$ cat src/rtl/datapath_pkg.sv
// Shared definitions for param_datapath: bus source/load bit positions,
// memory access FSM states and default widths.
package datapath_pkg;

  localparam int DEF_DATA_W   = 32;
  localparam int DEF_NUM_REGS = 16;
  localparam int DEF_ADDR_W   = 9;
  localparam int DEF_IMM_W    = 19;

  localparam int SRC_REG = 0;
  localparam int SRC_ZHI = 1;
  localparam int SRC_ZLO = 2;
  localparam int SRC_PC  = 3;
  localparam int SRC_MDR = 4;
  localparam int SRC_IMM = 5;
  localparam int SRC_W   = 6;

  localparam int DST_REG = 0;
  localparam int DST_Y   = 1;
  localparam int DST_Z   = 2;
  localparam int DST_MAR = 3;
  localparam int DST_MDR = 4;
  localparam int DST_PC  = 5;
  localparam int DST_IR  = 6;
  localparam int DST_W   = 7;

  typedef enum logic {
    IDLE = 1'b0,
    WAIT = 1'b1
  } mem_state_e;

endpackage

$ cat src/rtl/mem_access_fsm.sv
// Req/ack memory access sequencer: captures address, data and direction at
// issue, holds mem_req until ack, and strobes the MDR load for completed reads.
module mem_access_fsm
  import datapath_pkg::*;
#(
  parameter int DATA_W = DEF_DATA_W,
  parameter int ADDR_W = DEF_ADDR_W
) (
  input  logic              clk,
  input  logic              clr,
  input  logic              start_rd_i,
  input  logic              start_wr_i,
  input  logic [ADDR_W-1:0] addr_i,
  input  logic [DATA_W-1:0] wdata_i,
  input  logic              mem_ack_i,
  output logic              mem_req_o,
  output logic              mem_we_o,
  output logic [ADDR_W-1:0] mem_addr_o,
  output logic [DATA_W-1:0] mem_wdata_o,
  output logic              busy_o,
  output logic              mdr_load_o
);

  mem_state_e        state_q, state_d;
  logic [ADDR_W-1:0] addr_q, addr_d;
  logic [DATA_W-1:0] wdata_q, wdata_d;
  logic              we_q, we_d;

  always_ff @(posedge clk) begin
    if (clr) begin
      state_q <= IDLE;
      addr_q  <= '0;
      wdata_q <= '0;
      we_q    <= 1'b0;
    end else begin
      state_q <= state_d;
      addr_q  <= addr_d;
      wdata_q <= wdata_d;
      we_q    <= we_d;
    end
  end

  always_comb begin
    state_d    = state_q;
    addr_d     = addr_q;
    wdata_d    = wdata_q;
    we_d       = we_q;
    mdr_load_o = 1'b0;
    case (state_q)
      IDLE: begin
        // A simultaneous read and write request issues as a write.
        if (start_rd_i || start_wr_i) begin
          state_d = WAIT;
          addr_d  = addr_i;
          wdata_d = wdata_i;
          we_d    = start_wr_i;
        end
      end
      WAIT: begin
        if (mem_ack_i) begin
          state_d    = IDLE;
          mdr_load_o = !we_q;
        end
      end
      default: state_d = IDLE;
    endcase
  end

  assign busy_o      = (state_q == WAIT);
  assign mem_req_o   = (state_q == WAIT);
  assign mem_we_o    = (state_q == WAIT) && we_q;
  assign mem_addr_o  = addr_q;
  assign mem_wdata_o = wdata_q;

endmodule

$ cat src/rtl/param_datapath.sv
// Single-bus datapath: register file, Y, Z, PC, IR, MAR, MDR and a req/ack memory port.
// PARAM_DATAPATH_BUS_CHECK_EN enables the sticky multi-driver bus_err flag.
module param_datapath
  import datapath_pkg::*;
#(
  parameter int DATA_W    = DEF_DATA_W,
  parameter int NUM_REGS  = DEF_NUM_REGS,
  parameter int ADDR_W    = DEF_ADDR_W,
  parameter int IMM_W     = DEF_IMM_W,
  parameter int REG_IDX_W = (NUM_REGS > 1) ? $clog2(NUM_REGS) : 1
) (
  input  logic                 clk,
  input  logic                 clr,
  input  logic [REG_IDX_W-1:0] reg_in_idx,
  input  logic [REG_IDX_W-1:0] reg_out_idx,
  input  logic                 ba_out,
  input  logic [SRC_W-1:0]     src_oe,
  input  logic [DST_W-1:0]     dst_le,
  input  logic                 inc_pc,
  input  logic                 mem_rd,
  input  logic                 mem_wr,
  output logic                 mem_busy,
  output logic                 mem_req,
  output logic                 mem_we,
  output logic [ADDR_W-1:0]    mem_addr,
  output logic [DATA_W-1:0]    mem_wdata,
  input  logic [DATA_W-1:0]    mem_rdata,
  input  logic                 mem_ack,
  output logic [DATA_W-1:0]    alu_a,
  input  logic [2*DATA_W-1:0]  alu_result,
  output logic [DATA_W-1:0]    bus,
  output logic [DATA_W-1:0]    ir,
  output logic                 bus_err
);

  logic [DATA_W-1:0]   regs_q [NUM_REGS];
  logic [DATA_W-1:0]   y_q, pc_q, pc_d, ir_q, mdr_q;
  logic [2*DATA_W-1:0] z_q;
  logic [ADDR_W-1:0]   mar_q;
  logic [DATA_W-1:0]   bus_val, reg_rd, imm_ext;
  logic                reg_out_ok, reg_in_ok, busy, mdr_load;

  assign reg_out_ok = (int'(reg_out_idx) < NUM_REGS);
  assign reg_in_ok  = (int'(reg_in_idx) < NUM_REGS);
  assign imm_ext    = {{(DATA_W-IMM_W){ir_q[IMM_W-1]}}, ir_q[IMM_W-1:0]};

  always_comb begin
    reg_rd = '0;
    // Base-address mode turns R0 into a constant zero for address arithmetic.
    if (reg_out_ok && !(ba_out && reg_out_idx == '0)) begin
      reg_rd = regs_q[reg_out_idx];
    end
  end

  always_comb begin
    bus_val = '0;
    if (src_oe[SRC_REG])      bus_val = reg_rd;
    else if (src_oe[SRC_ZHI]) bus_val = z_q[2*DATA_W-1:DATA_W];
    else if (src_oe[SRC_ZLO]) bus_val = z_q[DATA_W-1:0];
    else if (src_oe[SRC_PC])  bus_val = pc_q;
    else if (src_oe[SRC_MDR]) bus_val = mdr_q;
    else if (src_oe[SRC_IMM]) bus_val = imm_ext;
  end

  always_ff @(posedge clk) begin
    if (clr) begin
      for (int i = 0; i < NUM_REGS; i++) regs_q[i] <= '0;
    end else if (dst_le[DST_REG] && reg_in_ok) begin
      regs_q[reg_in_idx] <= bus_val;
    end
  end

  always_comb begin
    pc_d = pc_q;
    if (dst_le[DST_PC]) pc_d = bus_val;
    else if (inc_pc)    pc_d = pc_q + 1'b1;
  end

  always_ff @(posedge clk) begin
    if (clr) begin
      y_q   <= '0;
      z_q   <= '0;
      pc_q  <= '0;
      ir_q  <= '0;
      mar_q <= '0;
      mdr_q <= '0;
    end else begin
      pc_q <= pc_d;
      if (dst_le[DST_Y])           y_q   <= bus_val;
      if (dst_le[DST_Z])           z_q   <= alu_result;
      if (dst_le[DST_IR])          ir_q  <= bus_val;
      // MAR and MDR are frozen while an access is outstanding.
      if (dst_le[DST_MAR] && !busy) mar_q <= bus_val[ADDR_W-1:0];
      if (mdr_load)                mdr_q <= mem_rdata;
      else if (dst_le[DST_MDR] && !busy) mdr_q <= bus_val;
    end
  end

  mem_access_fsm #(
    .DATA_W(DATA_W),
    .ADDR_W(ADDR_W)
  ) u_mem_fsm (
    .clk        (clk),
    .clr        (clr),
    .start_rd_i (mem_rd),
    .start_wr_i (mem_wr),
    .addr_i     (mar_q),
    .wdata_i    (mdr_q),
    .mem_ack_i  (mem_ack),
    .mem_req_o  (mem_req),
    .mem_we_o   (mem_we),
    .mem_addr_o (mem_addr),
    .mem_wdata_o(mem_wdata),
    .busy_o     (busy),
    .mdr_load_o (mdr_load)
  );

`ifdef PARAM_DATAPATH_BUS_CHECK_EN
  logic bus_err_q;
  logic multi_drv;

  assign multi_drv = |(src_oe & (src_oe - 6'd1));

  always_ff @(posedge clk) begin
    if (clr)            bus_err_q <= 1'b0;
    else if (multi_drv) bus_err_q <= 1'b1;
  end

  assign bus_err = bus_err_q;
`else
  assign bus_err = 1'b0;
`endif

  assign mem_busy = busy;
  assign alu_a    = y_q;
  assign bus      = bus_val;
  assign ir       = ir_q;

endmodule

$ cat config.mk
export PLATFORM = asap7
export DESIGN_NAME = param_datapath
export DESIGN_NICKNAME = d
export VERILOG_FILES = /design/src/rtl/datapath_pkg.sv /design/src/rtl/mem_access_fsm.sv /design/src/rtl/param_datapath.sv
export SDC_FILE = /design/constraint.sdc
export NUM_CORES = 1
export LEC_CHECK = 0
export ABC_AREA = 1
export BUFFER_PORTS_ARGS = -buffer_cell BUFx2_ASAP7_75t_R
export CORE_MARGIN = 2
export CORE_UTILIZATION = 50
export CORNER = BC
export DETAILED_ROUTE_END_ITERATION = 10
export PLACE_DENSITY = 0.7
export SLEW_MARGIN = 20
export SYNTH_ARGS = -nofsm -noshare
export SYNTH_HDL_FRONTEND = slang
export SYNTH_SLANG_ARGS = --single-unit
$ cat constraint.sdc
# times in ps, capacitances in fF
create_clock -name clk -period 261 [get_ports clk]
set_input_delay 26.1 -clock clk [delete_from_list [all_inputs] [get_ports clk]]
set_output_delay 26.1 -clock clk [all_outputs]
set_load 5 [all_outputs]
==> results of run 1 <==
==> sequential cells by signal (all words and copies together), names as in the netlist, 32 cells and up <==
| signal | flops |
|---|---|
| regs_q | 512 |
| z_q | 64 |
| alu_a | 32 |
| ir | 32 |
| mdr_q | 32 |
| pc_q | 32 |
| u_mem_fsm.mem_wdata_o | 32 |
==> through the flow <==
stage               std cells  setup TNS, ps  setup WS [ps]
global route             5962           -410          -27.5
floorplan                4868              0           15.8
global placement         5341              0           1.93
finish                   5962           -105          -14.0
detailed placement       5341          -2.72          -1.56
CTS                      5910           -204          -20.0
==> final cells by class <==
| class | instances | area (sq um) | share of cell area |
|---|---|---|---|
| Multi-Input combinational cell | 2944 | 300 | 0.444 |
| Clock buffer | 62 | 15.7 | 0.0233 |
| Inverter | 794 | 36.3 | 0.0537 |
| Timing Repair Buffer | 1081 | 92.9 | 0.138 |
| Tap cell | 316 | 9.21 | 0.0136 |
| Tie cell | 1 | 0.0437 | 0.0000648 |
| Clock inverter | 8 | 0.685 | 0.00101 |
| Sequential cell | 756 | 221 | 0.327 |
==> power by group through the flow <==
stage	logic [mW]	registers (mW)	clock network [mW]
after global routing	1.89	4.61	3.39
final	1.84	4.61	3.27
after global placement	1.58	4.75	0
after floorplan	1.22	4.73	0
after detailed placement	1.59	4.75	0
after CTS	1.79	4.61	3.27
==> repair_timing <==
action,4_1_cts,5_1_grt
setup endpoints to repair,32,32
hold buffers,405,0
endpoints found under the hold margin,139,0
pin swaps,97,80
gates resized for setup,95,44
setup buffers,94,52
==> routing by layer <==
layer | GRT usage | share of wire
M3 | 0.272 | 0.49
M6 | 0.0000833 | 0
M4 | 0.0373 | 0.13
M2 | 0.303 | 0.36
M7 | 0 | 0
M5 | 0.0208 | 0.023
==> cells in the final DEF (no fill, tap or decap), drive strengths merged <==
cell	count
BUF	1143
NAND2	1047
INV	802
DFFHQN	756
OAI21	647
AOI21	320
AO21	302
OA21	235
NOR2	114
OA211	60
AND2	57
AOI22	49
AND3	19
OAI22	16
AOI211	14
OR4	12
AO22	11
NAND3	11
OR2	9
AOI221	7
NOR3	6
XOR2	4
AND4	3
OR3	1
TIELO	1
==> logic make-up (layout without fill, tap and decap cells) <==
group,after synthesis,count (layout),synth area share
AOI/OAI and AO/OA,1661,1661,0.316
xor gates and xnor gates,4,4,0.00110
buffers and inverters,1167,1945,0.112
DFF,756,756,0.376
other,1,1,0.0000747
and+or+nand+nor,1279,1279,0.195
==> path summary, 6_finish.rpt <==
| check | startpoint | to | slack (ps) | cells after the start |
|---|---|---|---|---|
| max | ir[18] | bus[20] | -14 | 7 |
| min reg2reg | regs_q[9][30] | regs_q[9][30] | 36 | 1 |
| min | alu_result[4] | z_q[4] | 5 | 5 |
| max reg2reg | u_mem_fsm.busy_o | mdr_q[23] | 8 | 9 |
==> worst max-delay path: stages (launching register included) <==
cell and delay, ps:
DFFHQNx1 42, INVx2 11, NAND2x2 13, BUFx6f 18, AOI221x1 18, OAI21x1 23, OAI21x1 19, BUFx3 22
==> parameters.txt, run 1 <==
Parameter                              Value

Finish
  Final instance area    675 sq um
  Proportion of layout cells with a drive suffix above 1    0.287
  Post-synthesis to final-layout area growth    15.3%
  FILL cells    5998
  Final core utilization    0.582
  Diodes inserted    0
  Final #Nets    5742

Die
  Boundary Pins    265
  Die height    38.2 um
  Starting density of the core    0.505
  Std-Cell Core Area    0.00116 sq mm
  Horizontal die dimension    38.2 um
  Die footprint    0.00146 sq mm
  Number of placement rows    126

Detailed routing
  M3 wire length    8050 um
  Vias per cell    7.53
  Detailed-routed wire length on M4    2100 um
  M2 Routed Length    5890 um
  WL final    16400 um
  Total via count after detailed routing    44900
  Drt pass-1 iters    5
  DRC errors left    0
  Detailed Route Iter0 Violations    774
  Wirelength per Cell    2.75 um
  Antenna Violating Nets Remaining    0

Logic synthesis
  Proportion of register bits with asynchronous set or reset after synthesis    0
  Mean Syn Cell Area    0.120 sq um
  Post-synth top area share    0.376
  Sequential-to-total area share from yosys stat    0.376
  Count leader, synth    NAND2x1
  Area of the mapped netlist    586 sq um
  Dominant register cell in the synthesized netlist    DFFHQNx1
  Post-synthesis net count    4992
  Leading area contributor after synthesis    DFFHQNx1
  Synthesis-stage register bit count    756
  Number of library cell types mapped by synthesis    37
  Top area cells in the synthesized netlist    DFFHQNx1, NAND2x1, OAI21x1
  Cell count after synthesis    4868
  Number of warnings issued by yosys    1
  Commonest cells post-synth    NAND2x1, INVx1, DFFHQNx1

STA
  Unrepaired setup endpoints after global routing    yes
  Worst-case setup margin in the final layout    -14.0 ps
  Period Utilization, post-route    1.05
  Slew at the pin closest to its max-slew limit    201 ps
  Hold WS    5.20 ps
  Number of pins with negative max-slew slack in the final report    0
  Final setup violation count    19
  Highest attainable clock frequency    3640 MHz
  Min Clock Period, post-route    275 ps
  Number of failing hold endpoints at the final stage    0
  Max-slew headroom    0.371
  Maximum clock skew at final layout    8.14 ps

Place
  Number of input and output port buffers inserted    263
  Cell area after placement    614 sq um
  GP Congestion    0.615
  Post-DP HPWL    11100 um

GRT
  Global-route congestion overflow total    0
  Pin count of the biggest net entering global routing    101
  First-pass GRT wire length    24000 um
  Gr usage total    0.131
  Number of global-route vias before repair    39400

Pwr
  Power Density    14400 mW/mm^2
  Switching power share of the total    0.287
  Worst VDD drop    0.00678 V
  Part of the power in registers    0.474
  Combinational cell fraction of total power    0.189
  Switching power summed over all nets    2.79 mW
  Post-layout power    9.72 mW
  Pleak    435 nW
  Cell internal power dissipation    6.92 mW
  Clock share of power    0.337

Flow run
  Reported max-cap violation count    0

CTS
  TritonCTS Buffers    40
  CTS tree    built
  Clock transition time at the flip-flop clock pins of the worst setup and hold paths    16 ps
  Root buf cell    BUFx8
  Max clock buf depth    3
  Insertion delay to the later sink of the worst-skew pair    77 ps
  CTS sink count    756
  Total number of H-tree levels    2

Setup path
  Category of the critical setup timing path    flip-flop to output port
  Biggest fanout along the worst timing path    7
  Element type at the critical path end    output port
  Arrival time of data at the critical path endpoint    249 ps
  Critical Path RT    235 ps
  CP Launch Type    flip-flop

Run status
  Failing checks    negative setup slack
  Result of the run    finished with violations

Hold path
  HP Class    input pin to flip-flop
Note: power is estimated with default switching activity, not from simulation.
==> inputs of run 2 (changes only) <==
CELL_PAD_IN_SITES_DETAIL_PLACEMENT = 1   (was unset)
CELL_PAD_IN_SITES_GLOBAL_PLACEMENT = 1   (was unset)
CORE_UTILIZATION = 49   (was 50)
PLACE_DENSITY = unset   (was 0.7)
PLACE_DENSITY_LB_ADDON = 0.1   (was unset)
==> run 2 against run 1 <==
- the run still ends with negative setup slack unresolved
- non-clock buffer count is 43 higher
- critical path depth is 1 higher
- worst setup slack worse by 4.9 ps
- register-to-register slack hardly changed
- sequential cell count stayed put
- combinational power is 4% higher
- count of clock-buffer cells in the layout stayed put
- clock skew is 3.0 ps higher
- via count is 3.6% higher
- cell area is 1.1% higher
- clock power is 8.6% higher
- hold slack worse by 0.46 ps
- critical endpoint is now bus[16]
==> parameters.txt, run 2 (synthesis gave the netlist of run 1 again) <==
Parameter                              Value

STA
  Maximum clock skew at final layout    11.1 ps (+3.01 ps)
  Worst-case setup margin in the final layout    -18.9 ps (-4.93 ps)
  Max-slew headroom    0.254 (-0.118)
  Highest attainable clock frequency    3570 MHz (-1.8%)
  Min Clock Period, post-route    280 ps (+4.93 ps)
  Number of failing hold endpoints at the final stage    0 (unchanged)
  Number of pins with negative max-slew slack in the final report    0 (unchanged)
  Setup TNS Final    -259 ps (-154 ps)
  Slew at the pin closest to its max-slew limit    239 ps (+37.7 ps)
  Unrepaired setup endpoints after global routing    yes
  Final setup violation count    27 (+8)
  Period Utilization, post-route    1.07 (+0.0189)

Setup path
  CP Launch Type    flip-flop
  Critical Path RT    235 ps (about the same)
  Crit path largest cell delay    41 ps (about the same)
  Critical Path Slowest Stage Cell    DFFHQNx1
  Dominant delay contributor by cell family on the critical path    compound AO/OA/AOI/OAI gates
  Category of the critical setup timing path    flip-flop to output port
  Number of cells on the critical path    8 (+1)
  Element type at the critical path end    output port
  Arrival time of data at the critical path endpoint    254 ps (+5 ps)
  Sequence of cells on the critical path    INVx2 > NAND2x1 > AOI22x1 > AOI21x1 > AOI21x1 > NOR2x1 > INVx2 > BUFx6f
  Number of buffer and inverter stages on the critical path    3 (unchanged)
  Worst r2r path cells    9 (unchanged)
  Biggest fanout along the worst timing path    2 (-5)

GRT
  Pin count of the biggest net entering global routing    112 (+11%)
  First-pass GRT wire length    26800 um (+12%)
  Global-route congestion overflow total    0 (unchanged)
  Number of global-route vias before repair    42000 (+6.6%)
  Gr usage total    0.148 (+0.0170)

CTS
  Root buf cell    BUFx8
  CTS sink count    756 (unchanged)
  Clock transition time at the flip-flop clock pins of the worst setup and hold paths    17 ps (about the same)
  TritonCTS Buffers    42 (+5.0%)
  Total number of H-tree levels    2 (unchanged)
  Max clock buf depth    3 (unchanged)
  Insertion delay to the later sink of the worst-skew pair    82 ps (+5 ps)
  CTS tree    built

Finish
  Diodes inserted    0 (unchanged)
  FILL cells    8839 (+47%)
  Total area of multi-input combinational cells    300 sq um (about the same)
  Max FFs per register    512 (unchanged)
  Top library cells by usage in the layout, fill and taps aside    NAND2x1, DFFHQNx1, INVx1
  Final instance area    682 sq um (+1.1%)
  Filler-free cell count of the finished design    6010 (+0.81%)
  Post-synthesis to final-layout area growth    16.5%
  Leading registers by flop count    regs_q x512, z_q x64
  Proportion of layout cells with a drive suffix above 1    0.297 (+0.0103)
  Storage cell area    221 sq um (about the same)
  Final #Nets    5787 (+0.78%)
  Most common cell after layout, fill and taps aside    NAND2x1
  Most flops, register    regs_q
  Final core utilization    0.577 (-0.00481)

Detailed routing
  DRC errors left    0 (unchanged)
  Antenna Violating Nets Remaining    0 (unchanged)
  WL final    18900 um (+15%)
  Wirelength per Cell    3.15 um (+14%)
  Drt pass-1 iters    4 (-1)
  Detailed Route Iter0 Violations    729 (-5.8%)
  Vias per cell    7.74 (+2.7%)
  Total via count after detailed routing    46500 (+3.6%)

Die
  Number of placement rows    127 (+0.79%)
  Starting density of the core    0.495 (-0.00946)
  Die height    38.6 um (+0.91%)
  Std-Cell Core Area    0.00118 sq mm (+1.9%)
  Die footprint    0.00149 sq mm (+1.8%)
  Horizontal die dimension    38.6 um (+0.91%)
  Boundary Pins    265 (unchanged)

Pwr
  Part of the power in registers    0.458 (-0.016)
  Switching power share of the total    0.292 (+0.00456)
  Pleak    441 nW (+1.3%)
  Clock share of power    0.353 (+0.016)
  Switching power summed over all nets    2.94 mW (+5.3%)
  Post-layout power    10.1 mW (+3.6%)
  Worst VDD drop    0.00654 V (-3.5%)
  Cell internal power dissipation    7.13 mW (+3.0%)
  Combinational cell fraction of total power    0.190 (about the same)
  Power Density    14800 mW/mm^2 (+2.5%)

Place
  GP Congestion    0.593 (-3.5%)
  Placed Cells incl. Taps    5353 (+0.22%)
  Number of input and output port buffers inserted    263 (unchanged)
  Cell area after placement    616 sq um (+0.29%)
  Post-DP HPWL    12400 um (+12%)

Flow run
  Reported max-cap violation count    0 (unchanged)

Hold path
  Worst hold path stage count    5 (unchanged)
  HP Class    input pin to flip-flop

Run status
  Failing checks    negative setup slack
  Result of the run    finished with violations
==> run 2: cell types whose count changed in the layout (fill, tap and decap cells not counted), moves of 8 or more <==
cell / delta
BUFx2: +40
INVx1: -22
INVx2: +22
BUFx3: -9
BUFx6f: +8
==> run 2: layout make-up <==
cell class | instances | share of cell area
Sequential cell | 756 | 0.323
Tie cell | 1 | 0.0000641
Multi-Input combinational cell | 2944 | 0.439
Clock buffer | 62 | 0.0248
Inverter | 794 | 0.0536
Tap cell | 318 | 0.0136
Timing Repair Buffer | 1124 | 0.143
Clock inverter | 11 | 0.00256
==> run 2: tightest hold or removal path: cells and delay by family <==
kind / cells / cell delay, ps
AO/OA/AOI/OAI: 2 / 20
buffers and inverters: 3 / 49
==> run 2: power by group through the flow <==
| stage | Sequential, mW | Clock [mW] | Combinational [mW] |
|---|---|---|---|
| global route | 4.61 | 3.67 | 1.96 |
| floorplan | 4.73 | 0 | 1.22 |
| global placement | 4.75 | 0 | 1.62 |
| finish | 4.61 | 3.55 | 1.91 |
| detailed placement | 4.75 | 0 | 1.63 |
| CTS | 4.61 | 3.55 | 1.85 |
==> run 2: what timing repair did <==
action	4_1_cts	5_1_grt
hold buffers	444	3
hold endpoints to repair	158	4
resized for setup	131	28
endpoints found under the setup margin	32	32
setup buffers	102	34
pin swaps	105	43
==> run 2: path summary, 6_finish.rpt <==
| path | from | to | slack (ps) |
|---|---|---|---|
| min reg2reg | regs_q[9][31] | regs_q[9][31] | 36 |
| max | ir[16] | bus[16] | -19 |
| min | mem_rd | u_mem_fsm.busy_o | 5 |
| max reg2reg | u_mem_fsm.busy_o | mdr_q[8] | 10 |
==> run 2: per-layer routing <==
metal	GRT usage	routed length [um]
M2	0.338	6820
M3	0.313	9320
M4	0.0392	2250
M5	0.0261	504
M6	0	0
M7	0	0
==> run 2: through the flow <==
stage          hold WS, ps  setup WS [ps]
3_5_place_dp          35.6          -10.2
3_3_place_gp          35.6          -9.53
5_1_grt              0.834          -32.9
4_1_cts             0.0119          -26.5
6_report              4.74          -18.9
2_1_floorplan         30.6           15.8
==> inputs of run 3 (changes only) <==
SETUP_SLACK_MARGIN = 5.0   (was unset)
TNS_END_PERCENT = 30   (was unset)
==> run 3 against run 2 <==
- the run still ends with negative setup slack unresolved
- cell area down 1.2%
- count of clock-buffer cells in the layout unchanged
- critical endpoint is now bus[21]
- sequential cell count unchanged
- worst setup slack better by 0.47 ps
- utilization down 0.66 points
- sequential power is essentially flat
- maximum frequency increased by 0.17%
- clock skew is 0.33 ps lower
==> parameters.txt, run 3 (synthesis gave the netlist of run 1 again) <==
Parameter                              Value

Run status
  Result of the run    finished with violations
  Failing checks    negative setup slack

STA
  Max-slew headroom    0.241 (-0.0123)
  Final setup violation count    31 (+15%)
  Min Clock Period, post-route    279 ps (-0.471 ps)
  Setup TNS Final    -344 ps (-84.5 ps)
  Period Utilization, post-route    1.07 (-0.00181)
  Unrepaired setup endpoints after global routing    yes
  Slew at the pin closest to its max-slew limit    243 ps (+3.93 ps)
  Number of failing hold endpoints at the final stage    0 (unchanged)
  Maximum clock skew at final layout    10.8 ps (-0.332 ps)
  Hold WS    6.04 ps (+1.30 ps)
  Number of pins with negative max-slew slack in the final report    0 (unchanged)
  Worst-case setup margin in the final layout    -18.4 ps (+0.471 ps)
  Highest attainable clock frequency    3580 MHz (+0.17%)

Detailed routing
  WL final    18700 um (-0.97%)
  Drt pass-1 iters    4 (unchanged)
  Total via count after detailed routing    46200 (-0.73%)
  Detailed Route Iter0 Violations    659 (-9.6%)
  Antenna Violating Nets Remaining    0 (unchanged)
  Wirelength per Cell    3.16 um (+0.35%)
  DRC errors left    0 (unchanged)
  Vias per cell    7.78 (+0.60%)

Die
  Horizontal die dimension    38.6 um (unchanged)
  Std-Cell Core Area    0.00118 sq mm (unchanged)
  Die height    38.6 um (unchanged)
  Number of placement rows    127 (unchanged)
  Starting density of the core    0.495 (unchanged)
  Boundary Pins    265 (unchanged)
  Die footprint    0.00149 sq mm (unchanged)

Setup path
  Biggest fanout along the worst timing path    6 (+4)
  CP Launch Type    flip-flop
  Category of the critical setup timing path    flip-flop to output port
  Critical Path RT    235 ps (about the same)
  Sequence of cells on the critical path    INVx2 > NAND2x2 > BUFx6f > AOI221x1 > OA21x2 > NOR2x2 > INVx1 > BUFx3
  Element type at the critical path end    output port
  Critical Path Slowest Stage Cell    DFFHQNx1
  Arrival time of data at the critical path endpoint    253 ps (about the same)
  Crit path largest cell delay    44 ps (+3 ps)

Finish
  Proportion of layout cells with a drive suffix above 1    0.278 (-0.0192)
  Post-synthesis to final-layout area growth    15.1%
  Top library cells by usage in the layout, fill and taps aside    NAND2x1, DFFHQNx1, INVx1
  Most common cell after layout, fill and taps aside    NAND2x1
  Diodes inserted    0 (unchanged)
  Final #Nets    5708 (-1.4%)
  Most flops, register    regs_q
  Max FFs per register    512 (unchanged)
  Leading registers by flop count    regs_q x512, z_q x64
  Final core utilization    0.570 (-0.00664)
  FILL cells    8779 (-0.68%)

CTS
  Clock transition time at the flip-flop clock pins of the worst setup and hold paths    21 ps (+4 ps)
  TritonCTS Buffers    42 (unchanged)
  Root buf cell    BUFx8
  Total number of H-tree levels    2 (unchanged)
  Insertion delay to the later sink of the worst-skew pair    82 ps (about the same)
  CTS sink count    756 (unchanged)
  Max clock buf depth    3 (unchanged)
  CTS tree    built

Hold path
  HP Class    input pin to flip-flop

GRT
  Gr usage total    0.146 (-0.00180)
  First-pass GRT wire length    26500 um (-1.1%)
  Pin count of the biggest net entering global routing    112 (unchanged)
  Global-route congestion overflow total    0 (unchanged)
  Number of global-route vias before repair    41500 (-1.1%)

Flow run
  Reported max-cap violation count    0 (unchanged)

Place
  Pre-CTS WS    -10.2 ps (unchanged)
  Post-DP HPWL    12400 um (unchanged)
  GP Congestion    0.593 (unchanged)
  Number of input and output port buffers inserted    263 (unchanged)

Pwr
  Pleak    432 nW (-1.9%)
  Worst VDD drop    0.00656 V (+0.27%)
  Power Density    14900 mW/mm^2 (+0.76%)
  Post-layout power    10.0 mW (-0.40%)
==> run 3: changes by cell type in the layout (fill, tap and decap cells not counted), sizes merged <==
cell / previous run / this run
BUF: 1186 / 1107
==> run 3: timing repair <==
item	in CTS	in global routing
pin swaps	43	40
setup buffers	34	25
hold endpoints to repair	158	0
hold buffers	444	0
resized for setup	81	18
setup endpoints to repair	32	41
==> run 3: through the flow <==
| stage | area, sq um | instances |
|---|---|---|
| after CTS | 671 | 5904 |
| after global placement | 616 | 5353 |
| final | 675 | 5931 |
| after floorplan | 586 | 4868 |
| after global routing | 675 | 5931 |
| after detailed placement | 616 | 5353 |
==> run 3: per-layer routing <==
| layer | vias up | track usage | wire length [um] |
|---|---|---|---|
| M2 | 26300 | 0.337 | 6850 |
| M6 | 0 | 0 | 0 |
| M4 | 302 | 0.0374 | 2160 |
| M3 | 2827 | 0.308 | 9230 |
| M1 | 16800 | - | - |
| M5 | 2 | 0.0248 | 477 |
| M7 | - | 0 | 0 |
==> run 3: final timing paths <==
check | endpoint | depth (start not counted) | from | slack, ps
hold / removal | z_q[35] | 6 | alu_result[35] | 6
hold reg to reg | regs_q[9][31] | 1 | regs_q[9][31] | 36
setup reg to reg | mdr_q[11] | 9 | u_mem_fsm.busy_o | 10
setup / recovery | bus[21] | 8 | ir[18] | -18
==> run 3: cell type report <==
class / count / area (sq um) / share of cell area
inverters: 794 / 35.9 / 0.0532
well taps: 318 / 9.27 / 0.0137
clock inverters: 11 / 1.75 / 0.00259
clock buffers: 62 / 16.9 / 0.0251
repair buffers: 1045 / 90.3 / 0.134
tie cells: 1 / 0.0437 / 0.0000648
flip-flops and latches: 756 / 221 / 0.327
multi-input cells: 2944 / 300 / 0.445
==> run 3: worst max-delay path, delay by kind of cell, from the launching register on <==
kind / cells / cell delay, ps
buffers and inverters: 4 / 52
AOI/OAI and AO/OA: 2 / 45
DFF: 1 / 44
and+or+nand+nor: 2 / 27
==> run 3: power by group <==
part           internal [mW]  switching (mW)  leakage, nW
clock                   1.87            1.68         17.8
combinational          0.711            1.16          290
sequential              4.53          0.0851          124
